## src/rtl/codificador_teclado_pkg.sv

```systemverilog
// Shared FSM state type and priority-encode helper for the clocked keypad encoder.
package codificador_teclado_pkg;

    localparam int unsigned MAX_TECLAS = 64;

    typedef enum logic [1:0] {
        StOcioso,
        StFiltrando,
        StPressionado,
        StSoltando
    } estado_t;

    // Highest set index wins; an all-zero vector yields 0.
    function automatic int unsigned codigo_prioritario(input logic [MAX_TECLAS-1:0] vetor);
        int unsigned indice;
        indice = 0;
        for (int unsigned i = 0; i < MAX_TECLAS; i++) begin
            if (vetor[i]) indice = i;
        end
        return indice;
    endfunction

endpackage

```

## src/rtl/sincronizador_2ff.sv

```systemverilog
// Two-flop synchroniser for a bus of independent asynchronous lines.
module sincronizador_2ff #(
    parameter int unsigned LARGURA = 1
) (
    input  logic               clk_i,
    input  logic               rst_ni,
    input  logic [LARGURA-1:0] d_i,
    output logic [LARGURA-1:0] q_o
);

    logic [LARGURA-1:0] meta_q;

    always_ff @(posedge clk_i or negedge rst_ni) begin
        if (!rst_ni) begin
            meta_q <= '0;
            q_o    <= '0;
        end else begin
            meta_q <= d_i;
            q_o    <= meta_q;
        end
    end

endmodule

```

## src/rtl/codificador_teclado_sincrono.sv

```systemverilog
// Debounced priority encoder for an N-key keypad with a read-pulse handshake.
// Optional auto-repeat while a key is held: define AUTO_REPEAT_EN.
module codificador_teclado_sincrono
    import codificador_teclado_pkg::*;
#(
    parameter int unsigned NUM_TECLAS     = 10,
    parameter int unsigned LARGURA_CODIGO = $clog2(NUM_TECLAS),
    parameter int unsigned CICLOS_FILTRO  = 16,
    parameter int unsigned ATRASO_REPETE  = 1000,
    parameter int unsigned PERIODO_REPETE = 200
) (
    input  logic                      clock,
    input  logic                      resetN,
    input  logic                      enableN,
    input  logic [NUM_TECLAS-1:0]     tecladoNumerico,
    input  logic                      leitura,
    output logic [LARGURA_CODIGO-1:0] saidaCodigo,
    output logic                      dadoValido,
    output logic                      sobrescrita,
    output logic                      teclaAtiva
);

    if (NUM_TECLAS < 2 || NUM_TECLAS > MAX_TECLAS || CICLOS_FILTRO < 1
        || ATRASO_REPETE < 1 || PERIODO_REPETE < 1) begin : g_parametros_invalidos
        $error("codificador_teclado_sincrono: parameter out of range");
    end

`ifdef AUTO_REPEAT_EN
    localparam int unsigned MAX_REPETE = (ATRASO_REPETE > PERIODO_REPETE) ?
                                         ATRASO_REPETE : PERIODO_REPETE;
    localparam int unsigned CONT_MAX   = (CICLOS_FILTRO > MAX_REPETE) ?
                                         CICLOS_FILTRO : MAX_REPETE;
`else
    localparam int unsigned CONT_MAX   = CICLOS_FILTRO;
`endif
    localparam int unsigned LARGURA_CONT = $clog2(CONT_MAX) + 1;
    localparam logic [LARGURA_CONT-1:0] FILTRO    = LARGURA_CONT'(CICLOS_FILTRO);
    localparam logic [LARGURA_CONT-1:0] CONT_UM   = LARGURA_CONT'(1);
    localparam logic [LARGURA_CONT-1:0] CONT_CHEIO = {LARGURA_CONT{1'b1}};

    logic [NUM_TECLAS-1:0]     teclas_sinc;
    logic [NUM_TECLAS-1:0]     vetor;
    logic [LARGURA_CODIGO-1:0] codigo;
    logic [LARGURA_CODIGO-1:0] candidato;
    logic [LARGURA_CONT-1:0]   cont;
    logic                      tem_tecla;
    logic                      captura_filtro;
    logic                      captura_repete;
    logic                      captura;
    estado_t                   estado;

    sincronizador_2ff #(
        .LARGURA(NUM_TECLAS)
    ) u_sincronizador (
        .clk_i (clock),
        .rst_ni(resetN),
        .d_i   (tecladoNumerico),
        .q_o   (teclas_sinc)
    );

    // enableN is a static mask, so it is applied after the synchroniser without delay.
    assign vetor     = teclas_sinc & {NUM_TECLAS{~enableN}};
    assign tem_tecla = |vetor;
    assign codigo    = LARGURA_CODIGO'(codigo_prioritario(MAX_TECLAS'(vetor)));

    assign captura_filtro = (estado == StFiltrando) && tem_tecla && (codigo == candidato)
                            && (cont == FILTRO);

`ifdef AUTO_REPEAT_EN
    localparam logic [LARGURA_CONT-1:0] ALVO_ATRASO  = LARGURA_CONT'(ATRASO_REPETE - 1);
    localparam logic [LARGURA_CONT-1:0] ALVO_PERIODO = LARGURA_CONT'(PERIODO_REPETE - 1);

    logic [LARGURA_CONT-1:0] cont_repete;
    logic                    ja_repetiu;

    assign captura_repete = (estado == StPressionado) && tem_tecla
                            && (cont_repete == (ja_repetiu ? ALVO_PERIODO : ALVO_ATRASO));

    always_ff @(posedge clock or negedge resetN) begin
        if (!resetN) begin
            cont_repete <= '0;
            ja_repetiu  <= 1'b0;
        end else if ((estado == StPressionado) && tem_tecla) begin
            if (captura_repete) begin
                cont_repete <= '0;
                ja_repetiu  <= 1'b1;
            end else begin
                cont_repete <= cont_repete + 1'b1;
            end
        end else begin
            cont_repete <= '0;
            ja_repetiu  <= 1'b0;
        end
    end
`else
    assign captura_repete = 1'b0;
`endif

    assign captura = captura_filtro | captura_repete;

    always_ff @(posedge clock or negedge resetN) begin
        if (!resetN) begin
            estado     <= StOcioso;
            candidato  <= '0;
            cont       <= '0;
            teclaAtiva <= 1'b0;
        end else begin
            unique case (estado)
                StOcioso: begin
                    if (tem_tecla) begin
                        estado    <= StFiltrando;
                        candidato <= codigo;
                        cont      <= CONT_UM;
                    end
                end
                StFiltrando: begin
                    if (!tem_tecla) begin
                        estado <= StOcioso;
                    end else if (codigo != candidato) begin
                        candidato <= codigo;
                        cont      <= CONT_UM;
                    end else if (captura_filtro) begin
                        estado     <= StPressionado;
                        teclaAtiva <= 1'b1;
                    end else if (cont != CONT_CHEIO) begin
                        cont <= cont + 1'b1;
                    end
                end
                StPressionado: begin
                    if (!tem_tecla) begin
                        estado     <= StSoltando;
                        cont       <= CONT_UM;
                        teclaAtiva <= 1'b0;
                    end
                end
                StSoltando: begin
                    // Any key seen before the release is confirmed counts as bounce.
                    if (tem_tecla) begin
                        estado     <= StPressionado;
                        teclaAtiva <= 1'b1;
                    end else if (cont == FILTRO) begin
                        estado <= StOcioso;
                    end else if (cont != CONT_CHEIO) begin
                        cont <= cont + 1'b1;
                    end
                end
                default: begin
                    estado     <= StOcioso;
                    teclaAtiva <= 1'b0;
                end
            endcase
        end
    end

    // A capture beats a simultaneous read; an unread code lost to a capture sets the sticky flag.
    always_ff @(posedge clock or negedge resetN) begin
        if (!resetN) begin
            saidaCodigo <= '0;
            dadoValido  <= 1'b0;
            sobrescrita <= 1'b0;
        end else if (captura) begin
            saidaCodigo <= candidato;
            dadoValido  <= 1'b1;
            sobrescrita <= ~leitura & (dadoValido | sobrescrita);
        end else if (leitura && dadoValido) begin
            dadoValido  <= 1'b0;
            sobrescrita <= 1'b0;
        end
    end

endmodule

```

## config.mk

```make
export PLATFORM = asap7
export DESIGN_NAME = codificador_teclado_sincrono
export DESIGN_NICKNAME = d
export VERILOG_FILES = /design/src/rtl/codificador_teclado_pkg.sv /design/src/rtl/sincronizador_2ff.sv /design/src/rtl/codificador_teclado_sincrono.sv
export SDC_FILE = /design/constraint.sdc
export NUM_CORES = 1
export LEC_CHECK = 0
export BUFFER_PORTS_ARGS = -buffer_cell BUFx4_ASAP7_75t_R
export CORE_UTILIZATION = 45
export CORNER = WC
export CTS_BUF_LIST = BUFx8_ASAP7_75t_R
export CTS_CLUSTER_SIZE = 24
export DETAILED_ROUTE_END_ITERATION = 16
export PLACE_DENSITY = 0.74
export SETUP_SLACK_MARGIN = 40.0
export SYNTH_ARGS = -nofsm -noshare
export SYNTH_HDL_FRONTEND = slang
export SYNTH_SLANG_ARGS = --single-unit
```

## constraint.sdc

```tcl
# times in ps, capacitances in fF
create_clock -name clock -period 460 [get_ports clock]
set_clock_uncertainty 15 [all_clocks]
set_input_delay 92 -clock clock [delete_from_list [all_inputs] [get_ports clock]]
set_output_delay 92 -clock clock [all_outputs]
set_load 2 [all_outputs]
```

==> impl_metrics.env, run 1 <==
export IMPL_start_util=0.4610
export IMPL_intPower_mw=0.1147
export IMPL_synth_area_sq_um=26.73
export IMPL_grt_usage=0.05597
export IMPL_wl_m4_um=30
export IMPL_timing_max_cap_violations=0
export IMPL_p_leak_nw=334.4
export IMPL_p_clk_frac=0.356
export IMPL_diodes=0
export IMPL_hp_start="tecladoNumerico[7]"
export IMPL_place_congestion=0.5399
export IMPL_vias_per_cell=5.621
export IMPL_mostFrequentLayoutCells="38 x DFFASRHQNx1, 38 x TIEHIx1, 34 x INVx1, 26 x BUFx2, 20 x BUFx4"
export IMPL_drive_gt1_frac=0.3643
export IMPL_p_per_area_nw_per_um2=4727
export IMPL_hold_class="input port to flip-flop"
export IMPL_rsz0062_at_grt="yes"
export IMPL_ys_types=38
export IMPL_io_pins=21
export IMPL_cts_hold_buf=0
export IMPL_drt_iter0_drc=12
export IMPL_start_kind="flip-flop"
export IMPL_worst_pin_slew_ps=130.8
export IMPL_fin_cells=314
export IMPL_avgRoutedWirePerCell_um=1.268
export IMPL_final_max_slew_violation_count=0
export IMPL_fin_ws_ps=-10.69
export IMPL_routedLengthm2_um=150
export IMPL_clock_sinks=38
export IMPL_hold_viol_final=0
export IMPL_status="finished with violations"
export IMPL_seq_power_share=0.421
export IMPL_nets=271
export IMPL_slew_headroom=0.5913
export IMPL_coreArea_sq_um=57.97
export IMPL_switching_share=0.3050
export IMPL_yosysWarnings=1
export IMPL_ir_drop_mv=1.630
export IMPL_grt_pass1_vias=1680
export IMPL_dr_wl_m3_um=210
export IMPL_syn2layout_area_growth_pct=31.04
export IMPL_place_inst=303
export IMPL_whs_ps=20.75
export IMPL_synth_seq_cells=38
export IMPL_reg2reg_to="saidaCodigo[1]$_DFFE_PN0P_"
export IMPL_io_buffer_count=20
export IMPL_violations="setup timing"
export IMPL_grt_pass1_wl_um=699
export IMPL_clock_latency_ps=67
export IMPL_fin_crit_sh=1.023
export IMPL_postSynthCellCount=169
export IMPL_crit_arrival_ps=497
export IMPL_worst_setup_path_type="flip-flop to flip-flop"
export IMPL_routed_top_layer="M5"
export IMPL_clk_pin_slew_worst_paths_ps=24
export IMPL_htreeDepth=2
export IMPL_seq_area_frac_synth=0.5390
export IMPL_grt_remaining_overflow=0
export IMPL_period_needed_ps=470.7
export IMPL_max_freq_mhz=2125
export IMPL_rows=28
export IMPL_drt_total_wl_um=398
export IMPL_startpoint="u_sincronizador.q_o[5]$_DFF_PN0_"
export IMPL_p_comb_frac=0.222
export IMPL_drc=0
export IMPL_setup_viol=10
export IMPL_dp_hpwl_um=314.8
export IMPL_tritoncts="built"
export IMPL_hold_path_depth=1
export IMPL_cp_end_kind="flip-flop"
export IMPL_root_buffer="BUFx8"
export IMPL_required_ps=486
export IMPL_synth_avg_cell_area_sq_um=0.1581
export IMPL_first_pass_iters=4
export IMPL_die_w_um=9.706
export IMPL_critPathMaxFanout=8
export IMPL_dieArea_sq_um=94.21
export IMPL_min_to="u_sincronizador.meta_q[7]$_DFF_PN0_"
export IMPL_vias=1765
export IMPL_power_switching_mw=0.05050
export IMPL_ant_nets=0
export IMPL_r2r_start="u_sincronizador.q_o[5]$_DFF_PN0_"
export IMPL_r2r_slack_ps=-11
export IMPL_total_power_mw=0.1656
export IMPL_cts_path_max_buffers=2
export IMPL_fp_dieH_um=9.706
export IMPL_cts_made_buffers=5
export IMPL_r2r_cells=7
export IMPL_grt_max_degree=39
[state kept, by name, summed over array words and instances (netlist names)]
register and cells:
u_sincronizador.meta_q 10, dadoValido 1, estado 2, saidaCodigo 4
candidato 4, teclaAtiva 1, sobrescrita 1, cont 5
u_sincronizador.q_o 10
[power groups by stage]
stage	Sequential, mW	Combinational (mW)	Clock (mW)
floorplan	0.0721	0.0235	0
global placement	0.0709	0.0357	0
detailed placement	0.0710	0.0360	0
CTS	0.0697	0.0366	0.0601
global route	0.0701	0.0388	0.0621
finish	0.0697	0.0368	0.0590
[cells in the mapped netlist]
library cell / n / area (sq um)
AND5x2: 1 / 0.2916
BUFx5: 1 / 0.1166
OA211x2: 4 / 0.4666
AND4x1: 3 / 0.3062
AO21x1: 4 / 0.3499
AND3x1: 4 / 0.3499
OAI21x1: 7 / 0.8165
NAND2x1: 12 / 1.050
AND2x2: 3 / 0.2624
TIEHIx1: 1 / 0.04374
AO221x1: 3 / 0.4374
OR5x1: 2 / 0.2333
AO32x1: 1 / 0.1166
BUFx3: 1 / 0.08748
AO22x2: 1 / 0.1458
AND3x2: 2 / 0.2041
NOR2x1: 4 / 0.3499
NAND2x2: 1 / 0.1458
INVx5: 1 / 0.1021
DFFASRHQNx1: 38 / 14.41
AND2x4: 1 / 0.1458
OR2x6: 1 / 0.1750
OA31x2: 1 / 0.2187
OA21x2: 12 / 1.225
AND4x2: 1 / 0.1166
OR4x2: 1 / 0.1166
AOI211x1: 1 / 0.1750
AND5x1: 2 / 0.2333
AO221x2: 1 / 0.1604
AOI21x1: 5 / 0.5832
XNOR2x2: 1 / 0.1604
INVx1: 34 / 1.487
OR3x1: 7 / 0.6124
AOI22x1: 2 / 0.2916
BUFx6f: 2 / 0.2916
BUFx2: 1 / 0.07290
NAND3x2: 1 / 0.2916
OR2x2: 1 / 0.08748
[stage by stage]
stage / setup TNS [ps] / setup WS (ps) / instance area (sq um) / util
after floorplan: -53.91 / -11.11 / 28.34 / -
after global placement: -23.91 / -7.482 / 33.42 / 0.5765
after detailed placement: -67.20 / -12.57 / 33.42 / 0.5765
after CTS: -54.42 / -8.687 / 34.89 / 0.6019
after global routing: -273.8 / -27.84 / 35.02 / 0.6041
final: -81.43 / -10.69 / 35.02 / 0.6041
[area by class of cell]
class	count	area (sq um)
multi-input combinational	90	10.35
fill	298	22.95
tap	56	1.633
tie	38	1.662
timing repair buffer	49	4.257
sequential	38	14.41
inverter	35	1.589
clock buffer	5	0.8748
clock inverter	3	0.2479
[cells by family after synthesis]
logic type	Yosys count	synth area share
buffers and inverters	40	0.08074
DFF	38	0.5390
AOI/OAI and AO/OA	42	0.1866
xor gates and xnor gates	1	0.006001
and+or+nand+nor	47	0.1860
other	1	0.001637
[what timing repair did]
item / 4_1_cts / 5_1_grt
setup buffers: 3 / 0
gates resized for setup: 3 / 3
hold endpoints to repair: 0 / 0
pin swaps: 2 / 4
endpoints found under the setup margin: 15 / 17
[worst max path at each step]
stage                                            end  slack, ps  cells past startpoint
final                     saidaCodigo[1]$_DFFE_PN0P_        -11                      7
after global routing             cont[2]$_DFFE_PN0P_        -28                      7
after detailed placement     sobrescrita$_DFFE_PN0P_        -13                      7
after floorplan               teclaAtiva$_DFFE_PN0P_        -11                      8
after CTS                    sobrescrita$_DFFE_PN0P_         -9                      7
after global placement       sobrescrita$_DFFE_PN0P_         -7                      7
[critical path, cell delays in order (launching register included)]
cell and delay [ps]:
DFFASRHQNx1 102, AND4x2 70, AND5x2 66, AOI21x1 29, AND3x4 53, NAND3x2 33
BUFx6f 42, OA21x2 33
[metal layers]
metal / track usage / vias to the layer above
M2: 0.1141 / 970
M3: 0.1207 / 84
M6: 0 / 0
M4: 0.02320 / 9
M5: 0.01319 / 0
M7: 0 / -
M1: - / 702
Power figures use the tool's default switching activity.
==> run 2: changes to the inputs <==
Clock period 460 ps to 410 ps, I/O delays scaled along.
==> impl_metrics.env, run 2 (same netlist as run 1, synthesis figures left out) <==
export IMPL_setup_viol=17
export IMPL_die_w_um=9.706
export IMPL_vias=1784
export IMPL_cp_end_kind="flip-flop"
export IMPL_htreeDepth=2
export IMPL_mostFrequentLayoutCells="38 x DFFASRHQNx1, 38 x TIEHIx1, 34 x INVx1, 31 x BUFx2, 20 x BUFx4"
export IMPL_cts_path_max_buffers=2
export IMPL_fp_dieH_um=9.706
export IMPL_place_ws_ps=-62.30
export IMPL_syn2layout_area_growth_pct=34.10
export IMPL_drt_total_wl_um=410
export IMPL_place_congestion=0.5351
export IMPL_critPathMaxFanout=4
export IMPL_placed_area_sq_um=34.35
export IMPL_io_buffer_count=20
export IMPL_dr_wl_m3_um=216
export IMPL_worst_pin_slew_ps=135.4
export IMPL_avgRoutedWirePerCell_um=1.265
export IMPL_reg_largest_list="u_sincronizador.meta_q: 10 flops, u_sincronizador.q_o: 10 flops, cont: 5 flops"
export IMPL_grt_max_degree=39
export IMPL_drc=0
export IMPL_switching_share=0.3057
export IMPL_intPower_mw=0.1303
export IMPL_start_util=0.4610
export IMPL_p_leak_nw=349.5
export IMPL_first_pass_iters=2
export IMPL_grt_pass1_vias=1697
export IMPL_worst_setup_path_type="flip-flop to flip-flop"
export IMPL_clock_sinks=38
export IMPL_cts_made_buffers=5
export IMPL_timing_max_cap_violations=0
export IMPL_p_per_area_nw_per_um2=5252
export IMPL_start_kind="flip-flop"
export IMPL_ir_drop_mv=1.947
export IMPL_nets=281
export IMPL_fin_ws_ps=-63.43
export IMPL_routed_top_layer="M5"
export IMPL_total_power_mw=0.1882
export IMPL_fin_crit_sh=1.155
export IMPL_hold_class="input port to flip-flop"
export IMPL_clock_latency_ps=68
export IMPL_vias_per_cell=5.506
export IMPL_crit_arrival_ps=498
export IMPL_stdcell_area_sq_um=35.84
export IMPL_status="finished with violations"
export IMPL_seq_power_share=0.414
export IMPL_grt_remaining_overflow=0
export IMPL_wl_m4_um=35
export IMPL_rows=28
export IMPL_dp_hpwl_um=330
export IMPL_dieArea_sq_um=94.21
export IMPL_max_freq_mhz=2112
export IMPL_io_pins=21
export IMPL_drive_gt1_frac=0.3918
export IMPL_p_clk_frac=0.353
export IMPL_grt_usage=0.05759
export IMPL_rsz0062_at_grt="yes"
export IMPL_cts_hold_buf=0
export IMPL_required_ps=434
export IMPL_slew_headroom=0.5769
export IMPL_grt_pass1_wl_um=713
export IMPL_p_comb_frac=0.232
export IMPL_clk_pin_slew_worst_paths_ps=25
export IMPL_period_needed_ps=473.4
export IMPL_hold_viol_final=0
export IMPL_whs_ps=10.02
export IMPL_final_max_slew_violation_count=0
export IMPL_routedLengthm2_um=154
export IMPL_drt_iter0_drc=28
export IMPL_diodes=0
export IMPL_fin_setup_tns_ps=-824.3
export IMPL_violations="setup timing"
export IMPL_root_buffer="BUFx8"
export IMPL_coreArea_sq_um=57.97
export IMPL_tritoncts="built"
export IMPL_power_switching_mw=0.05754
export IMPL_ant_nets=0
[run 2: cell types whose count changed in the layout (fill, tap and decap cells not counted), sizes merged]
cell and delta:
BUF +10
[run 2: worst max-delay path: stages, from the launching register on]
cell	delay, ps
DFFASRHQNx1	101
AND4x2	70
AND4x1	49
OA31x2	40
OA21x2	45
BUFx3	34
AND5x1	57
AO221x2	32
[run 2: layout make-up]
cell class / count / area, sq um
multi-input cells: 90 / 10.31
well taps: 56 / 1.633
fillers: 303 / 22.13
repair buffers: 59 / 5.118
inverters: 35 / 1.589
flip-flops and latches: 38 / 14.41
tie cells: 38 / 1.662
clock inverters: 3 / 0.2479
clock buffers: 5 / 0.8748
[run 2: final timing paths]
check / from / endpoint / slack (ps) / cells after the start
max reg2reg: u_sincronizador.q_o[5]$_DFF_PN0_ / sobrescrita$_DFFE_PN0P_ / -63 / 7
min in group asynchronous: resetN / cont[2]$_DFFE_PN0P_ / 21 / 1
max: u_sincronizador.q_o[5]$_DFF_PN0_ / sobrescrita$_DFFE_PN0P_ / -63 / 7
min: tecladoNumerico[1] / u_sincronizador.meta_q[1]$_DFF_PN0_ / 10 / 1
max in group asynchronous: resetN / u_sincronizador.q_o[0]$_DFF_PN0_ / 321 / 1
min reg2reg: u_sincronizador.meta_q[1]$_DFF_PN0_ / u_sincronizador.q_o[1]$_DFF_PN0_ / 52 / 1
[run 2: power by group through the flow]
stage / combinational [mW] / sequential, mW / clock [mW]
floorplan: 0.0263 / 0.0809 / 0
global placement: 0.0424 / 0.0793 / 0
detailed placement: 0.0429 / 0.0795 / 0
CTS: 0.0435 / 0.0781 / 0.0670
global route: 0.0461 / 0.0784 / 0.0697
finish: 0.0438 / 0.0780 / 0.0665
[run 2: timing repair]
action | in CTS | in global routing
gates resized for setup | 6 | 0
pin swaps | 6 | 1
endpoints found under the setup margin | 18 | 18
setup buffers | 1 | 1
[run 2: metrics by stage]
stage                 util  cells
global placement    0.5926    314
global route        0.6182    324
finish              0.6182    324
CTS                 0.6170    323
floorplan                -    206
detailed placement  0.5926    314
[run 2: metal layers]
layer | track usage | vias to the layer above
M7 | 0 | -
M6 | 0 | 0
M5 | 0.01187 | 0
M4 | 0.02573 | 6
M3 | 0.1175 | 74
M2 | 0.1256 | 982
M1 | - | 722
==> run 3: changes to the inputs <==
Settings changed: CELL_PAD_IN_SITES_DETAIL_PLACEMENT from default to 0, CELL_PAD_IN_SITES_GLOBAL_PLACEMENT from default to 1, PLACE_DENSITY 0.74 to 0.85.
==> impl_metrics.env, run 3 (same netlist as run 1, synthesis figures left out) <==
export IMPL_min_to="u_sincronizador.meta_q[5]$_DFF_PN0_"
export IMPL_r2r_start="u_sincronizador.q_o[5]$_DFF_PN0_"
export IMPL_slew_headroom=0.5753
export IMPL_mostFrequentLayoutCells="38 x DFFASRHQNx1, 38 x TIEHIx1, 34 x INVx1, 31 x BUFx2, 20 x BUFx4"
export IMPL_fin_ws_ps=-64.05
export IMPL_max_stage_delay_ps=102
export IMPL_drc=0
export IMPL_timing_max_cap_violations=0
export IMPL_period_needed_ps=474.0
export IMPL_tritoncts="built"
export IMPL_path_cells="AND4x2 -> AND4x1 -> OA31x2 -> OA21x2 -> BUFx3 -> AND5x1 -> AO221x2"
export IMPL_ant_nets=0
export IMPL_dieArea_sq_um=94.21
export IMPL_place_congestion=0.5318
export IMPL_max_freq_mhz=2110
export IMPL_critPathMaxFanout=4
export IMPL_fin_crit_sh=1.156
export IMPL_htreeDepth=2
export IMPL_grt_pass1_wl_um=698
export IMPL_final_max_slew_violation_count=0
export IMPL_rows=28
export IMPL_hold_viol_final=0
export IMPL_dp_hpwl_um=308.7
export IMPL_p_leak_nw=352.7
export IMPL_cp_end_kind="flip-flop"
export IMPL_avgRoutedWirePerCell_um=1.225
export IMPL_fin_setup_tns_ps=-805.1
export IMPL_grt_max_degree=39
export IMPL_routedLengthm2_um=163
export IMPL_grt_remaining_overflow=0
export IMPL_root_buffer="BUFx8"
export IMPL_worst_path_max_delay_cell="DFFASRHQNx1"
export IMPL_whs_ps=10.05
export IMPL_dr_wl_m3_um=199
export IMPL_reg2reg_to="sobrescrita$_DFFE_PN0P_"
export IMPL_start_kind="flip-flop"
export IMPL_coreArea_sq_um=57.97
export IMPL_placed_area_sq_um=34.26
export IMPL_path_buf_inv=1
export IMPL_critical_path_top_delay_family="simple AND/OR/NAND/NOR gates"
export IMPL_io_pins=21
export IMPL_setup_viol=17
export IMPL_post_route_util=0.6197
export IMPL_clock_latency_ps=68
export IMPL_clk_pin_slew_worst_paths_ps=24
export IMPL_ir_drop_mv=1.480
export IMPL_clock_sinks=38
export IMPL_start_util=0.4610
export IMPL_nets=282
export IMPL_stdcell_area_sq_um=35.93
export IMPL_fin_cells=325
export IMPL_cts_hold_buf=0
export IMPL_syn2layout_area_growth_pct=34.43
export IMPL_first_pass_iters=3
export IMPL_total_power_mw=0.1883
export IMPL_drt_total_wl_um=398
export IMPL_reg_largest_list="u_sincronizador.meta_q: 10 flops, u_sincronizador.q_o: 10 flops, cont: 5 flops"
export IMPL_place_ws_ps=-64.70
export IMPL_required_ps=434
export IMPL_violations="setup timing"
export IMPL_die_w_um=9.706
export IMPL_cts_path_max_buffers=2
export IMPL_grt_usage=0.05583
export IMPL_status="finished with violations"
export IMPL_diodes=0
export IMPL_r2r_cells=7
export IMPL_worst_pin_slew_ps=135.9
export IMPL_r2r_slack_ps=-64
export IMPL_hold_path_depth=1
export IMPL_hp_start="tecladoNumerico[5]"
export IMPL_vias=1749
export IMPL_fp_dieH_um=9.706
export IMPL_grt_pass1_vias=1647
export IMPL_place_inst=312
export IMPL_worst_setup_path_type="flip-flop to flip-flop"
export IMPL_drt_iter0_drc=36
export IMPL_rsz0062_at_grt="yes"
export IMPL_crit_arrival_ps=499
export IMPL_drive_gt1_frac=0.3903
export IMPL_vias_per_cell=5.382
export IMPL_p_per_area_nw_per_um2=5242
export IMPL_hold_class="input port to flip-flop"
export IMPL_io_buffer_count=20
export IMPL_cts_made_buffers=5
export IMPL_wl_m4_um=27
[run 3: cell count changes in the layout (fill, tap and decap cells not counted)]
cell / change
NAND2x1: +1
INVx4: -2
BUFx6f: +1
NAND2x2: -1
INVx5: +1
INVx3: +1
[run 3: cell type report]
type	count	area [sq um]
clock buffer	5	0.8748
clock inverter	3	0.2479
fill	316	22.05
inverter	35	1.589
multi-input combinational	90	10.25
sequential	38	14.41
tap	56	1.633
tie	38	1.662
timing repair buffer	60	5.263
[run 3: repair_timing]
item / CTS / global route
endpoints found under the setup margin: 18 / 18
cloned: 0 / 0
setup buffers: 2 / 3
gates resized for setup: 5 / 1
pin swaps: 11 / 5
[run 3: how the worst max path moves through the flow]
stage / depth (start not counted) / to / start / slack [ps]
3_3_place_gp: 7 / sobrescrita$_DFFE_PN0P_ / u_sincronizador.q_o[5]$_DFF_PN0_ / -58
3_5_place_dp: 7 / sobrescrita$_DFFE_PN0P_ / u_sincronizador.q_o[5]$_DFF_PN0_ / -65
4_1_cts: 7 / sobrescrita$_DFFE_PN0P_ / u_sincronizador.q_o[5]$_DFF_PN0_ / -65
2_1_floorplan: 8 / teclaAtiva$_DFFE_PN0P_ / u_sincronizador.q_o[7]$_DFF_PN0_ / -61
6_report: 7 / sobrescrita$_DFFE_PN0P_ / u_sincronizador.q_o[5]$_DFF_PN0_ / -64
5_1_grt: 8 / saidaCodigo[2]$_DFFE_PN0P_ / u_sincronizador.q_o[5]$_DFF_PN0_ / -77
[run 3: where the power goes]
part	total (mW)	leakage, nW	switching [mW]	internal, mW
combinational	0.0434	239	0.0219	0.0212
clock	0.0668	20.4	0.0315	0.0353
sequential	0.0781	93.4	0.00400	0.0740
[run 3: routing by layer]
| layer | vias to the layer above | part of all wire | global-route usage |
|---|---|---|---|
| M1 | 724 | - | - |
| M6 | 0 | 0 | 0 |
| M7 | - | 0 | 0 |
| M3 | 59 | 0.50 | 0.1120 |
| M2 | 954 | 0.41 | 0.1185 |
| M4 | 12 | 0.068 | 0.02446 |
| M5 | 0 | 0.018 | 0.01803 |
